File: config.mk
export PLATFORM = asap7
export DESIGN_NAME = cla_divider_flat
export DESIGN_NICKNAME = d
export VERILOG_FILES = /design/src/rtl/cla_divider_if.sv /design/src/rtl/cla_divider.sv /design/src/flat_wrapper.sv
export SDC_FILE = /design/constraint.sdc
export NUM_CORES = 1
export LEC_CHECK = 0
export ABC_AREA = 1
export BUFFER_PORTS_ARGS = -buffer_cell BUFx3_ASAP7_75t_R
export CAP_MARGIN = 20
export CORE_UTILIZATION = 57
export CORNER = BC
export CTS_CLUSTER_DIAMETER = 10
export DETAILED_ROUTE_END_ITERATION = 16
export PLACE_DENSITY = 0.8
export SYNTH_ARGS = -nofsm -noshare
export SYNTH_HDL_FRONTEND = slang
export SYNTH_SLANG_ARGS = --single-unit
File: constraint.sdc
# times in ps, capacitances in fF
create_clock -name wb_clk_i -period 240 [get_ports wb_clk_i]
set_input_delay 12 -clock wb_clk_i [delete_from_list [all_inputs] [get_ports wb_clk_i]]
set_output_delay 12 -clock wb_clk_i [all_outputs]
set_load 5 [all_outputs]
File: src/rtl/cla_divider_if.sv
// Operand/result handshake bundle for cla_divider.
// op_count is present only when CLA_DIV_OPCOUNT_EN is defined.
interface cla_divider_if #(
    parameter int WIDTH = 4
);
    logic             in_valid;
    logic             in_ready;
    logic [WIDTH-1:0] dividend;
    logic [WIDTH-1:0] divisor;
    logic             out_valid;
    logic             out_ready;
    logic [WIDTH-1:0] quotient;
    logic [WIDTH-1:0] remainder;
    logic             div_by_zero;
`ifdef CLA_DIV_OPCOUNT_EN
    logic [7:0]       op_count;

    modport master (
        output in_valid, dividend, divisor, out_ready,
        input  in_ready, out_valid, quotient, remainder, div_by_zero, op_count
    );
    modport slave (
        input  in_valid, dividend, divisor, out_ready,
        output in_ready, out_valid, quotient, remainder, div_by_zero, op_count
    );
`else
    modport master (
        output in_valid, dividend, divisor, out_ready,
        input  in_ready, out_valid, quotient, remainder, div_by_zero
    );
    modport slave (
        input  in_valid, dividend, divisor, out_ready,
        output in_ready, out_valid, quotient, remainder, div_by_zero
    );
`endif
endinterface

File: src/rtl/cla_divider.sv
// Sequential restoring divider, one quotient bit per cycle, trial subtraction by a look-ahead adder.
// Optional CLA_DIV_OPCOUNT_EN adds an 8-bit handshake counter; USE_POWER_PINS adds vccd1/vssd1.
module cla_divider #(
    parameter int WIDTH = 4
) (
`ifdef USE_POWER_PINS
    inout wire           vccd1,
    inout wire           vssd1,
`endif
    input  logic         wb_clk_i,
    input  logic         wb_rstn_i,
    cla_divider_if.slave bus
);
    localparam int N  = WIDTH + 1;
    localparam int CW = $clog2(WIDTH + 1);

    typedef enum logic [1:0] {IDLE, CALC, DONE} state_t;

    state_t           state_reg, state_next;
    logic [WIDTH-1:0] q_reg, q_next;
    logic [WIDTH-1:0] d_reg, d_next;
    logic [WIDTH:0]   r_reg, r_next;
    logic [CW-1:0]    count_reg, count_next;
    logic             zero_reg, zero_next;
    logic [WIDTH-1:0] quotient_reg, quotient_next;
    logic [WIDTH-1:0] remainder_reg, remainder_next;
    logic             dbz_reg, dbz_next;
    logic             in_ready_c, out_valid_c;

    // Flat look-ahead carry into bit idx+1 with carry-in fixed at 1 (two's-complement subtract).
    function automatic logic lookahead(input logic [N-1:0] g, input logic [N-1:0] p, input int idx);
        logic c;
        logic term;
        c = 1'b1;
        for (int j = 0; j < N; j++) begin
            if (j <= idx) c = c & p[j];
        end
        for (int j = 0; j < N; j++) begin
            if (j <= idx) begin
                term = g[j];
                for (int k = 0; k < N; k++) begin
                    if (k > j && k <= idx) term = term & p[k];
                end
                c = c | term;
            end
        end
        return c;
    endfunction

    logic [N-1:0] sub_a, sub_b, gen, prop, diff;
    logic [N:0]   carry;
    logic         borrow;
    logic [WIDTH-1:0] q_iter;
    logic [WIDTH:0]   r_iter;

    // Shifted partial remainder; R < D keeps r_reg[WIDTH] zero, so it falls off the top.
    assign sub_a    = N'({r_reg, q_reg[WIDTH-1]});
    assign sub_b    = ~{1'b0, d_reg};
    assign carry[0] = 1'b1;

    genvar gi;
    generate
        for (gi = 0; gi < N; gi++) begin : g_cla
            assign gen[gi]     = sub_a[gi] & sub_b[gi];
            assign prop[gi]    = sub_a[gi] ^ sub_b[gi];
            assign carry[gi+1] = lookahead(gen, prop, gi);
            assign diff[gi]    = prop[gi] ^ carry[gi];
        end
    endgenerate

    assign borrow = ~carry[N];
    assign q_iter = {q_reg[WIDTH-2:0], ~borrow};
    assign r_iter = borrow ? sub_a : diff;

    always_comb begin
        state_next     = state_reg;
        q_next         = q_reg;
        d_next         = d_reg;
        r_next         = r_reg;
        count_next     = count_reg;
        zero_next      = zero_reg;
        quotient_next  = quotient_reg;
        remainder_next = remainder_reg;
        dbz_next       = dbz_reg;
        in_ready_c     = 1'b0;
        out_valid_c    = 1'b0;
        case (state_reg)
            IDLE: begin
                in_ready_c = 1'b1;
                if (bus.in_valid) begin
                    q_next     = bus.dividend;
                    d_next     = bus.divisor;
                    r_next     = '0;
                    count_next = '0;
                    zero_next  = (bus.divisor == '0);
                    state_next = CALC;
                end
            end
            CALC: begin
                if (zero_reg) begin
                    // Zero divisor spends a single cycle here so its result lands one edge after acceptance.
                    quotient_next  = '1;
                    remainder_next = q_reg;
                    dbz_next       = 1'b1;
                    state_next     = DONE;
                end else begin
                    q_next     = q_iter;
                    r_next     = r_iter;
                    count_next = count_reg + CW'(1);
                    if (count_reg == CW'(WIDTH - 1)) begin
                        quotient_next  = q_iter;
                        remainder_next = r_iter[WIDTH-1:0];
                        dbz_next       = 1'b0;
                        state_next     = DONE;
                    end
                end
            end
            DONE: begin
                out_valid_c = 1'b1;
                if (bus.out_ready) state_next = IDLE;
            end
            default: state_next = IDLE;
        endcase
    end

    always_ff @(posedge wb_clk_i) begin
        if (!wb_rstn_i) begin
            state_reg     <= IDLE;
            q_reg         <= '0;
            d_reg         <= '0;
            r_reg         <= '0;
            count_reg     <= '0;
            zero_reg      <= 1'b0;
            quotient_reg  <= '0;
            remainder_reg <= '0;
            dbz_reg       <= 1'b0;
        end else begin
            state_reg     <= state_next;
            q_reg         <= q_next;
            d_reg         <= d_next;
            r_reg         <= r_next;
            count_reg     <= count_next;
            zero_reg      <= zero_next;
            quotient_reg  <= quotient_next;
            remainder_reg <= remainder_next;
            dbz_reg       <= dbz_next;
        end
    end

    assign bus.in_ready    = in_ready_c;
    assign bus.out_valid   = out_valid_c;
    assign bus.quotient    = quotient_reg;
    assign bus.remainder   = remainder_reg;
    assign bus.div_by_zero = dbz_reg;

`ifdef CLA_DIV_OPCOUNT_EN
    logic [7:0] op_count_reg;

    always_ff @(posedge wb_clk_i) begin
        if (!wb_rstn_i) begin
            op_count_reg <= '0;
        end else if (out_valid_c && bus.out_ready) begin
            op_count_reg <= op_count_reg + 8'd1;
        end
    end

    assign bus.op_count = op_count_reg;
`endif
endmodule

File: src/flat_wrapper.sv
// flat-port wrapper written by rule: the top's interface ports become plain ports
module cla_divider_flat 
#(
    parameter int WIDTH = 4
)
  (wb_clk_i, wb_rstn_i, bus_in_valid, bus_dividend, bus_divisor, bus_out_ready, bus_in_ready, bus_out_valid, bus_quotient, bus_remainder, bus_div_by_zero);
  cla_divider_if #(.WIDTH(WIDTH)) bus_i ();
  input  logic wb_clk_i;
  input  logic wb_rstn_i;
  input wire logic [$bits(bus_i.in_valid)-1:0] bus_in_valid;
  input wire logic [$bits(bus_i.dividend)-1:0] bus_dividend;
  input wire logic [$bits(bus_i.divisor)-1:0] bus_divisor;
  input wire logic [$bits(bus_i.out_ready)-1:0] bus_out_ready;
  output wire logic [$bits(bus_i.in_ready)-1:0] bus_in_ready;
  output wire logic [$bits(bus_i.out_valid)-1:0] bus_out_valid;
  output wire logic [$bits(bus_i.quotient)-1:0] bus_quotient;
  output wire logic [$bits(bus_i.remainder)-1:0] bus_remainder;
  output wire logic [$bits(bus_i.div_by_zero)-1:0] bus_div_by_zero;
  assign bus_i.in_valid = bus_in_valid;
  assign bus_i.dividend = bus_dividend;
  assign bus_i.divisor = bus_divisor;
  assign bus_i.out_ready = bus_out_ready;
  assign bus_in_ready = bus_i.in_ready;
  assign bus_out_valid = bus_i.out_valid;
  assign bus_quotient = bus_i.quotient;
  assign bus_remainder = bus_i.remainder;
  assign bus_div_by_zero = bus_i.div_by_zero;
  cla_divider #(.WIDTH(WIDTH)) u_core (.wb_clk_i(wb_clk_i), .wb_rstn_i(wb_rstn_i), .bus(bus_i));
endmodule
==> reports/metrics.csv, run 1 <==
metric,value,unit
outcome,completed,
drive_gt1_share,34.31,%
cp-end-kind,register,
final-setup-viol-count,0,
place_area,24.45,µm²
criticalPathCategory,register to register,
m4_length,22,µm
cap_viol_max_count,0,
worstPathArrival,238,ps
m2_length,131,µm
power_switching,0.0001428,W
dieArea,67.31,µm²
ff2ff_path_depth,10,
swShare,34.60,%
grt_pass1_vias,1548,
num_io_pins,23,
gp_congestion,0.4923,
p_leak,15.19,nW
syn_to_final_growth,16.41,%
finalCritPeriodShare,88.81,%
wl_per_cell,1.456,µm
drc,0,
nNetsFinal,219,
synth_area_leaders,"DFFHQNx1, AOI21x1, NAND2x1, OAI21x1, NOR2x1",
wl,361,µm
fin_area,25.54,µm²
synth_warnings,1,
hold_path_depth,5,
synth_area,21.94,µm²
wl_m3,189,µm
worst-path-max-fanout,5,
finalSetupTns,0,ps
initial_core_util,60.01,%
via_per_inst,6.020,
drtPass1Iterations,4,
avgSynthCellArea,0.1276,µm²
rows,22,
synth_cell_types,27,
synth_cells,172,
rsz0062_at_grt,no,
antenna_cells,0,
grt_usage,7.476,%
holdPathEnd,u_core.state_reg[1],
first_iter_violations,18,
p_int,0.0002700,W
cts_tree,done,
die_w,8.204,µm
synth_seq_area_share,35.88,%
ctsHtreeMaxLevel,1,
syn_nets,186,
power_frac_comb,33.5,%
crit_required,265,ps
clock_latency,38,ps
yosys.area.top_type_share,35.88,%
grt_max_degree,19,
clk_path_buf_depth,2,
finalHoldViolCount,0,
finalClockSkew,3.458,ps
stdcell_count,248,
hpwlAfterDp,273.1,µm
multi_input_area,11.77,µm²
post-route-min-period,213.1,ps
numCtsBuffers,3,
fmax,4692,MHz
peakVddDrop,0.005188,V
place_inst,233,
num_vias,1493,
place.port_buffers,22,
ant_nets,0,
ff2ff_setup_slack,27,ps
overflow,0,
die_y,8.204,µm
fillers,188,
critPathLaunchType,register,
worst_slew_pin_slew,79.90,ps
grt_first_pass_wirelength,648,µm
seqCellArea,7.873,µm²
slew-limit-headroom,75.03,%
synth_top_cell_by_area,DFFHQNx1,
slew_viol_final,0,
power_frac_seq,48.9,%
clk_pin_slew_worst_paths,32,ps
postCtsSetupBuffers,0,
numClockSinks,27,
hold_path_class,input pin to register,
cts-root-buf,BUFx2,
p_per_area,16160,nW/µm²
synth-seq-cells,27,
core,36.57,µm²
power,0.0004128,W
worstHoldStart,bus_out_ready,
r2r_end,u_core.r_reg[0],
r2r-start,u_core.q_reg[3],
p_clk_share,17.6,%
-- worst max path at each step --
stage                                from                 endpoint  slack [ps]  cells after the start
after floorplan           u_core.q_reg[3]          u_core.r_reg[0]          18                     10
after global placement    u_core.q_reg[3]  u_core.bus.remainder[0]          40                     11
after detailed placement  u_core.q_reg[3]          u_core.r_reg[1]          34                     10
after CTS                 u_core.q_reg[3]          u_core.r_reg[1]          26                     10
after global routing      u_core.q_reg[3]          u_core.r_reg[1]          17                     10
final                     u_core.q_reg[3]          u_core.r_reg[0]          27                     10
-- kinds of logic after synthesis --
logic type               after synthesis  synth area share, %
buffers and inverters                 36                10.50
adder cells (fa/ha/maj)                2                1.860
XOR/XNOR                               3                2.193
AND/OR/NAND/NOR                       49                20.73
flip-flops                            27                35.88
AO/OA/AOI/OAI                         55                28.84
-- metal layers --
| metal | part of all wire [%] | global-route usage (%) | vias to the layer above |
|---|---|---|---|
| M1 | - | - | 613 |
| M2 | 36 | 15.12 | 805 |
| M3 | 52 | 16.16 | 58 |
| M4 | 6.1 | 1.904 | 17 |
| M5 | 4.7 | 3.157 | 0 |
| M6 | 0 | 0 | 0 |
| M7 | 0 | 0 | - |
-- cells in the mapped netlist --
cell type  instances
DFFHQNx1          27
INVx1             25
NAND2x1           21
AOI21x1           18
NOR2x1            13
OAI21x1           10
OA21x2             9
AO21x1             8
BUFx6f             5
OA211x2            5
AND2x2             4
OR3x1              3
XOR2x2             3
AOI211x1           2
AOI221x1           2
BUFx2              2
FAx1               2
NAND2x2            2
NOR2x2             2
OR4x1              2
AND3x1             1
AO21x2             1
INVx2              1
INVx3              1
INVx4              1
INVx6              1
OR2x2              1
-- cell type report --
class                   count  share of cell area [%]
repair buffers             35                   11.36
well taps                  44                   5.023
inverters                  29                   5.594
multi-input cells         109                   46.06
clock buffers               4                   1.142
flip-flops and latches     27                   30.82
-- timing repair --
action,in CTS,in global routing
hold buffers,11,0
endpoints found under the setup margin,0,0
hold endpoints to repair,8,0
gates resized for setup,0,0
-- critical path: stages, from the launching register on --
cell and delay, ps:
DFFHQNx1 44, INVx1 13, NOR2x1 11, FAx1 17
INVx1 12, FAx1 21, INVx1 12, OAI21x1 22
NOR2x1 16, OR3x1 23, AOI21x1 9
-- cell usage in the layout, fill, tap and decap left out, drive strengths merged --
master,Yosys,layout
BUF,7,39
INV,29,29
DFFHQN,27,27
NAND2,23,23
AOI21,18,18
NOR2,15,15
OAI21,10,10
OA21,9,9
AO21,9,9
OA211,5,5
AND2,4,4
XOR2,3,3
OR3,3,3
AOI221,2,2
OR4,2,2
AOI211,2,2
FA,2,2
AND3,1,1
OR2,1,1
-- metrics by stage --
step	util, %	setup slack, ps	hold slack [ps]
finish	69.86	26.86	3.129
global placement	66.87	39.97	29.01
floorplan	-	17.98	17.57
CTS	69.86	25.88	2.712
global route	69.86	16.74	2.446
detailed placement	66.87	33.82	29.12
-- power groups by stage --
stage | Clock, W | Sequential, W | Combinational, W
6_report | 0.0000727 | 0.000202 | 0.000138
5_1_grt | 0.0000781 | 0.000203 | 0.000145
4_1_cts | 0.0000733 | 0.000202 | 0.000138
3_5_place_dp | 0 | 0.000208 | 0.000134
3_3_place_gp | 0 | 0.000208 | 0.000131
2_1_floorplan | 0 | 0.000205 | 0.000122
No activity file was read; power rests on OpenSTA's default activity.
==> inputs of run 2 (changes only) <==
--- a/config.mk
+++ b/config.mk
@@ -13,6 +13,7 @@
 export CTS_CLUSTER_DIAMETER = 10
 export DETAILED_ROUTE_END_ITERATION = 16
 export PLACE_DENSITY = 0.8
+export RECOVER_POWER = 100
 export SYNTH_ARGS = -nofsm -noshare
 export SYNTH_HDL_FRONTEND = slang
 export SYNTH_SLANG_ARGS = --single-unit
==> run 2 against run 1 <==
Compared with the run above:
- critical endpoint is now u_core.count_reg[2]
- setup slack lost 0.81 ps
- sequential cell count is the same
- worst hold slack lost 0.11 ps
- sequential share of layout area grew 0.37 points
- critical path type unchanged
==> reports/metrics.csv, run 2 (synthesis results as in run 1) <==
metric,value,unit,change
place.port_buffers,22,,unchanged
die_y,8.204,µm,unchanged
clock_latency,38,ps,about the same
post-route-min-period,213.9,ps,was 213.1 ps
dieArea,67.31,µm²,unchanged
clk_path_buf_depth,2,,unchanged
peakVddDrop,0.005226,V,was 0.005188 V
initial_core_util,60.01,%,unchanged
m2_length,130,µm,was 131 µm
criticalPathCategory,register to register,,unchanged
worstHoldStart,bus_out_ready,,unchanged
hpwlAfterDp,273.1,µm,unchanged
num_vias,1471,,"was 1,493"
grtUsagem4,1.904,%,unchanged
wl_per_cell,1.452,µm,was 1.456 µm
nNetsFinal,219,,unchanged
fillers,193,,was 188
place_ws,33.82,ps,unchanged
overflow,0,,unchanged
worst-path-max-fanout,14,,was 5
drc,0,,unchanged
hold_path_class,input pin to register,,unchanged
syn_to_final_growth,15.02,%,was 16.41%
finalSetupTns,0,ps,unchanged
gp_congestion,0.4923,,unchanged
p_int,0.0002684,W,was 0.0002700 W
r2r-start,u_core.state_reg[0],,was u_core.q_reg[3]
worst_slack,26.05,ps,was 26.86 ps
finalHoldViolCount,0,,unchanged
via_per_inst,5.931,,was 6.020
worstPathArrival,242,ps,was 238 ps
ant_nets,0,,unchanged
power_frac_comb,33.1,%,was 33.5%
worst_slew_pin_slew,95.94,ps,was 79.90 ps
antenna_cells,0,,unchanged
startpoint,u_core.state_reg[0],,was u_core.q_reg[3]
outcome,completed,,unchanged
finalClockSkew,3.266,ps,was 3.458 ps
holdWs,3.021,ps,was 3.129 ps
slew-limit-headroom,70.02,%,was 75.03%
drive_gt1_share,32.84,%,was 34.31%
slew_viol_final,0,,unchanged
grt_pass1_vias,1548,,unchanged
cp-end-kind,register,,unchanged
grt_max_degree,19,,unchanged
cts_tree,done,,unchanged
mostFrequentLayoutCells,"BUFx2, DFFHQNx1, INVx1, NAND2x1, AOI21x1",,"was DFFHQNx1, INVx1, BUFx3, NAND2x1, AOI21x1"
power,0.0004110,W,was 0.0004128 W
cts-root-buf,BUFx2,,unchanged
die_w,8.204,µm,unchanged
num_io_pins,23,,unchanged
p_per_area,16290,nW/µm²,"was 16,160 nW/µm²"
rsz0062_at_grt,no,,unchanged
m4_length,21,µm,was 22 µm
core,36.57,µm²,unchanged
power_switching,0.0001426,W,was 0.0001428 W
grt_first_pass_wirelength,648,µm,unchanged
fmax,4674,MHz,was 4692 MHz
grt_util_m3,16.16,%,unchanged
p_clk_share,17.8,%,was 17.6%
top_usage_layer,M3,,unchanged
gr-usage-m2,15.12,%,unchanged
power_frac_seq,49.0,%,was 48.9%
numCtsBuffers,3,,unchanged
swShare,34.70,%,was 34.60%
grt_usage,7.476,%,unchanged
p_leak,14.60,nW,was 15.19 nW
drtPass1Iterations,4,,unchanged
numClockSinks,27,,unchanged
final-setup-viol-count,0,,unchanged
cap_viol_max_count,0,,unchanged
rows,22,,unchanged
wl_m3,191,µm,was 189 µm
first_iter_violations,15,,was 18
ctsHtreeMaxLevel,1,,unchanged
crit_required,268,ps,was 265 ps
clk_pin_slew_worst_paths,32,ps,about the same
finalCritPeriodShare,89.15,%,was 88.81%
critPathLaunchType,register,,unchanged
wl,360,µm,was 361 µm
-- run 2: cell types whose count changed in the layout (fill, tap and decap cells not counted) --
cell / before / now
BUFx3: 24 / 12
AO21x1: 8 / 9
BUFx2: 15 / 27
NAND2x2: 2 / 0
AO21x2: 1 / 0
NAND2x1: 21 / 23
-- run 2: worst max-delay path, stage by stage (launching register included) --
cell and delay (ps):
DFFHQNx1 52, INVx4 8, NAND2x1 36, NOR2x2 27, NOR2x2 31, INVx1 18
AO21x1 21, AOI21x1 9
-- run 2: final cells by class --
| type | instances | area [µm²] | area share, % |
|---|---|---|---|
| inverters | 29 | 1.429 | 5.661 |
| clock buffers | 4 | 0.2916 | 1.155 |
| multi-input cells | 109 | 11.63 | 46.10 |
| flip-flops and latches | 27 | 7.873 | 31.20 |
| well taps | 44 | 1.283 | 5.084 |
| repair buffers | 35 | 2.726 | 10.80 |
-- run 2: worst paths after layout --
path / to / slack [ps] / cells past startpoint
worst min-delay path: u_core.state_reg[1] / 3 / 5
worst min register to register: u_core.bus.quotient[2] / 43 / 1
worst max-delay path: u_core.count_reg[2] / 26 / 7
worst max register to register: u_core.count_reg[2] / 26 / 7
-- run 2: power groups by stage --
stage / registers (W) / clock network [W] / logic [W]
after floorplan: 0.000205 / 0 / 0.000122
after global placement: 0.000208 / 0 / 0.000131
after detailed placement: 0.000208 / 0 / 0.000134
after CTS: 0.000202 / 0.0000733 / 0.000138
after global routing: 0.000203 / 0.0000781 / 0.000142
final: 0.000202 / 0.0000733 / 0.000136
-- run 2: through the flow --
step	instance area [µm²]	std cells	util, %
after floorplan	21.94	172	-
after global placement	24.45	233	66.87
after detailed placement	24.45	233	66.87
after CTS	25.54	248	69.86
after global routing	25.24	248	69.02
final	25.24	248	69.02
-- run 2: what timing repair did --
action                                 in CTS  in global routing
resized for setup                           0                  0
endpoints found under the hold margin       8                  0
setup buffers                               0                  0
hold buffers                               11                  0
-- run 2: per-layer routing --
| metal | vias up | share of wire, % |
|---|---|---|
| M1 | 613 | - |
| M2 | 786 | 36 |
| M5 | 0 | 4.4 |
| M4 | 17 | 5.8 |
| M6 | 0 | 0 |
| M3 | 55 | 53 |
| M7 | - | 0 |
==> inputs of run 3 (changes only) <==
--- a/config.mk
+++ b/config.mk
@@ -8,11 +8,12 @@
 export ABC_AREA = 1
 export BUFFER_PORTS_ARGS = -buffer_cell BUFx3_ASAP7_75t_R
 export CAP_MARGIN = 20
-export CORE_UTILIZATION = 57
+export CORE_UTILIZATION = 59
 export CORNER = BC
+export CTS_BUF_LIST = BUFx4_ASAP7_75t_R
 export CTS_CLUSTER_DIAMETER = 10
 export DETAILED_ROUTE_END_ITERATION = 16
-export PLACE_DENSITY = 0.8
+export PLACE_DENSITY = 0.83
 export RECOVER_POWER = 100
 export SYNTH_ARGS = -nofsm -noshare
 export SYNTH_HDL_FRONTEND = slang
==> run 3 against run 2 <==
Compared with the run above:
- global-route usage shrank 0.39 points
- via count grew 0.48%
- sequential cell count is the same
- maximum frequency shrank 0.74%
- first-iteration DRC count grew to 2.6 times the previous value
- clock skew shrank 1.1 ps
- clock power grew 22%
==> reports/metrics.csv, run 3 (synthesis results as in run 1) <==
metric,value,unit,change
outcome,completed,,unchanged
post-route-min-period,215.5,ps,was 213.9 ps
overflow,0,,unchanged
numClockSinks,27,,unchanged
gp_congestion,0.4696,,was 0.4923
worst_slew_pin_slew,93.09,ps,was 95.94 ps
drive_gt1_share,33.17,%,was 32.84%
initial_core_util,61.08,%,was 60.01%
grt_first_pass_wirelength,607,µm,was 648 µm
slew_viol_final,0,,unchanged
slew-limit-headroom,70.91,%,was 70.02%
critPathLaunchType,register,,unchanged
wl_per_cell,1.450,µm,was 1.452 µm
rows,22,,unchanged
stdcell_count,249,,was 248
first_iter_violations,39,,was 15
num_vias,1478,,"was 1,471"
cts_tree,done,,unchanged
p_per_area,16780,nW/µm²,"was 16,290 nW/µm²"
grt_max_degree,19,,unchanged
finalSetupTns,0,ps,unchanged
clock_latency,41,ps,was 38 ps
m2_length,136,µm,was 130 µm
fmax,4640,MHz,was 4674 MHz
dieArea,65.58,µm²,was 67.31 µm²
nNetsFinal,220,,was 219
final-setup-viol-count,0,,unchanged
core,35.93,µm²,was 36.57 µm²
hpwlAfterDp,281.5,µm,was 273.1 µm
num_io_pins,23,,unchanged
place_area,24.54,µm²,was 24.45 µm²
fin_area,25.44,µm²,was 25.24 µm²
die_w,8.098,µm,was 8.204 µm
criticalPathCategory,register to register,,unchanged
ant_nets,0,,unchanged
grt_usage,7.087,%,was 7.476%
worst-path-max-fanout,14,,unchanged
cap_viol_max_count,0,,unchanged
grt_pass1_vias,1453,,"was 1,548"
wl,361,µm,was 360 µm
finalCritPeriodShare,89.81,%,was 89.15%
p_leak,14.85,nW,was 14.60 nW
rsz0062_at_grt,no,,unchanged
die_y,8.098,µm,was 8.204 µm
finalHoldViolCount,0,,unchanged
drtPass1Iterations,2,,was 4
top_layer_used,M5,,unchanged
via_per_inst,5.936,,was 5.931
syn_to_final_growth,15.95,%,was 15.02%
worstPathArrival,246,ps,was 242 ps
mostFrequentLayoutCells,"DFFHQNx1, INVx1, NAND2x1, BUFx2, AOI21x1",,"was BUFx2, DFFHQNx1, INVx1, NAND2x1, AOI21x1"
finalClockSkew,2.202,ps,was 3.266 ps
place.port_buffers,22,,unchanged
cts_resized,0,,unchanged
clk_pin_slew_worst_paths,20,ps,was 32 ps
antenna_cells,0,,unchanged
wl_m3,183,µm,was 191 µm
cts-root-buf,BUFx4,,was BUFx2
place_inst,234,,was 233
ctsHtreeMaxLevel,1,,unchanged
m4_length,17,µm,was 21 µm
cp-end-kind,register,,unchanged
drc,0,,unchanged
postCtsSetupBuffers,0,,unchanged
hold_buffers,11,,unchanged
clk_path_buf_depth,2,,unchanged
crit_required,270,ps,was 268 ps
hold_path_class,input pin to register,,unchanged
final_common_cell,DFFHQNx1,,
peakVddDrop,0.005439,V,was 0.005226 V
numCtsBuffers,3,,unchanged
==> run 3: cell types whose count changed in the layout (fill, tap and decap cells not counted), sizes merged <==
cell and change:
BUF +1
==> run 3: layout make-up <==
class / instances / area [µm²]
flip-flops and latches: 27 / 7.873
repair buffers: 36 / 2.814
inverters: 29 / 1.429
fillers: 196 / 10.48
well taps: 44 / 1.283
multi-input cells: 109 / 11.63
clock buffers: 4 / 0.4082
==> run 3: worst max-delay path, stage by stage, from the launching register on <==
cell and delay, ps:
DFFHQNx1 49, NAND2x1 46, NOR2x2 27, NOR2x2 31, INVx1 19, AO21x1 21, AOI21x1 9
==> run 3: report_power, final <==
part / internal [W] / leakage (nW) / switching [W]
logic: 0.0000600 / 10.1 / 0.0000776
registers: 0.000186 / 4.40 / 0.0000139
clock network: 0.0000401 / 0.304 / 0.0000495
total: 0.000286 / 14.8 / 0.000141
==> run 3: layer usage <==
metal | global-route usage [%] | vias up
M3 | 15.01 | 50
M2 | 14.15 | 791
M5 | 3.604 | 0
M1 | - | 615
M6 | 0 | 0
M7 | 0 | -
M4 | 1.810 | 22
==> run 3: stage by stage <==
step           hold WS [ps]  utilization, %  power [W]  setup slack, ps
3_3_place_gp          29.13           68.30  0.0003393            39.29
4_1_cts              0.6634           71.67  0.0004307            29.54
5_1_grt              0.7535           70.82  0.0004396            17.14
6_report             0.2142           70.82  0.0004270            24.46
3_5_place_dp          29.33           68.30  0.0003420            34.04
2_1_floorplan         17.57               -  0.0003266            17.98
==> run 3: path summary, 6_finish.rpt <==
check             depth (start not counted)                endpoint              startpoint  slack (ps)
setup / recovery                          6     u_core.count_reg[2]     u_core.state_reg[1]          24
hold / removal                            5     u_core.state_reg[1]           bus_out_ready         0.2
setup reg to reg                          6     u_core.count_reg[2]     u_core.state_reg[1]          24
hold reg to reg                           1  u_core.bus.quotient[3]  u_core.bus.quotient[3]          42
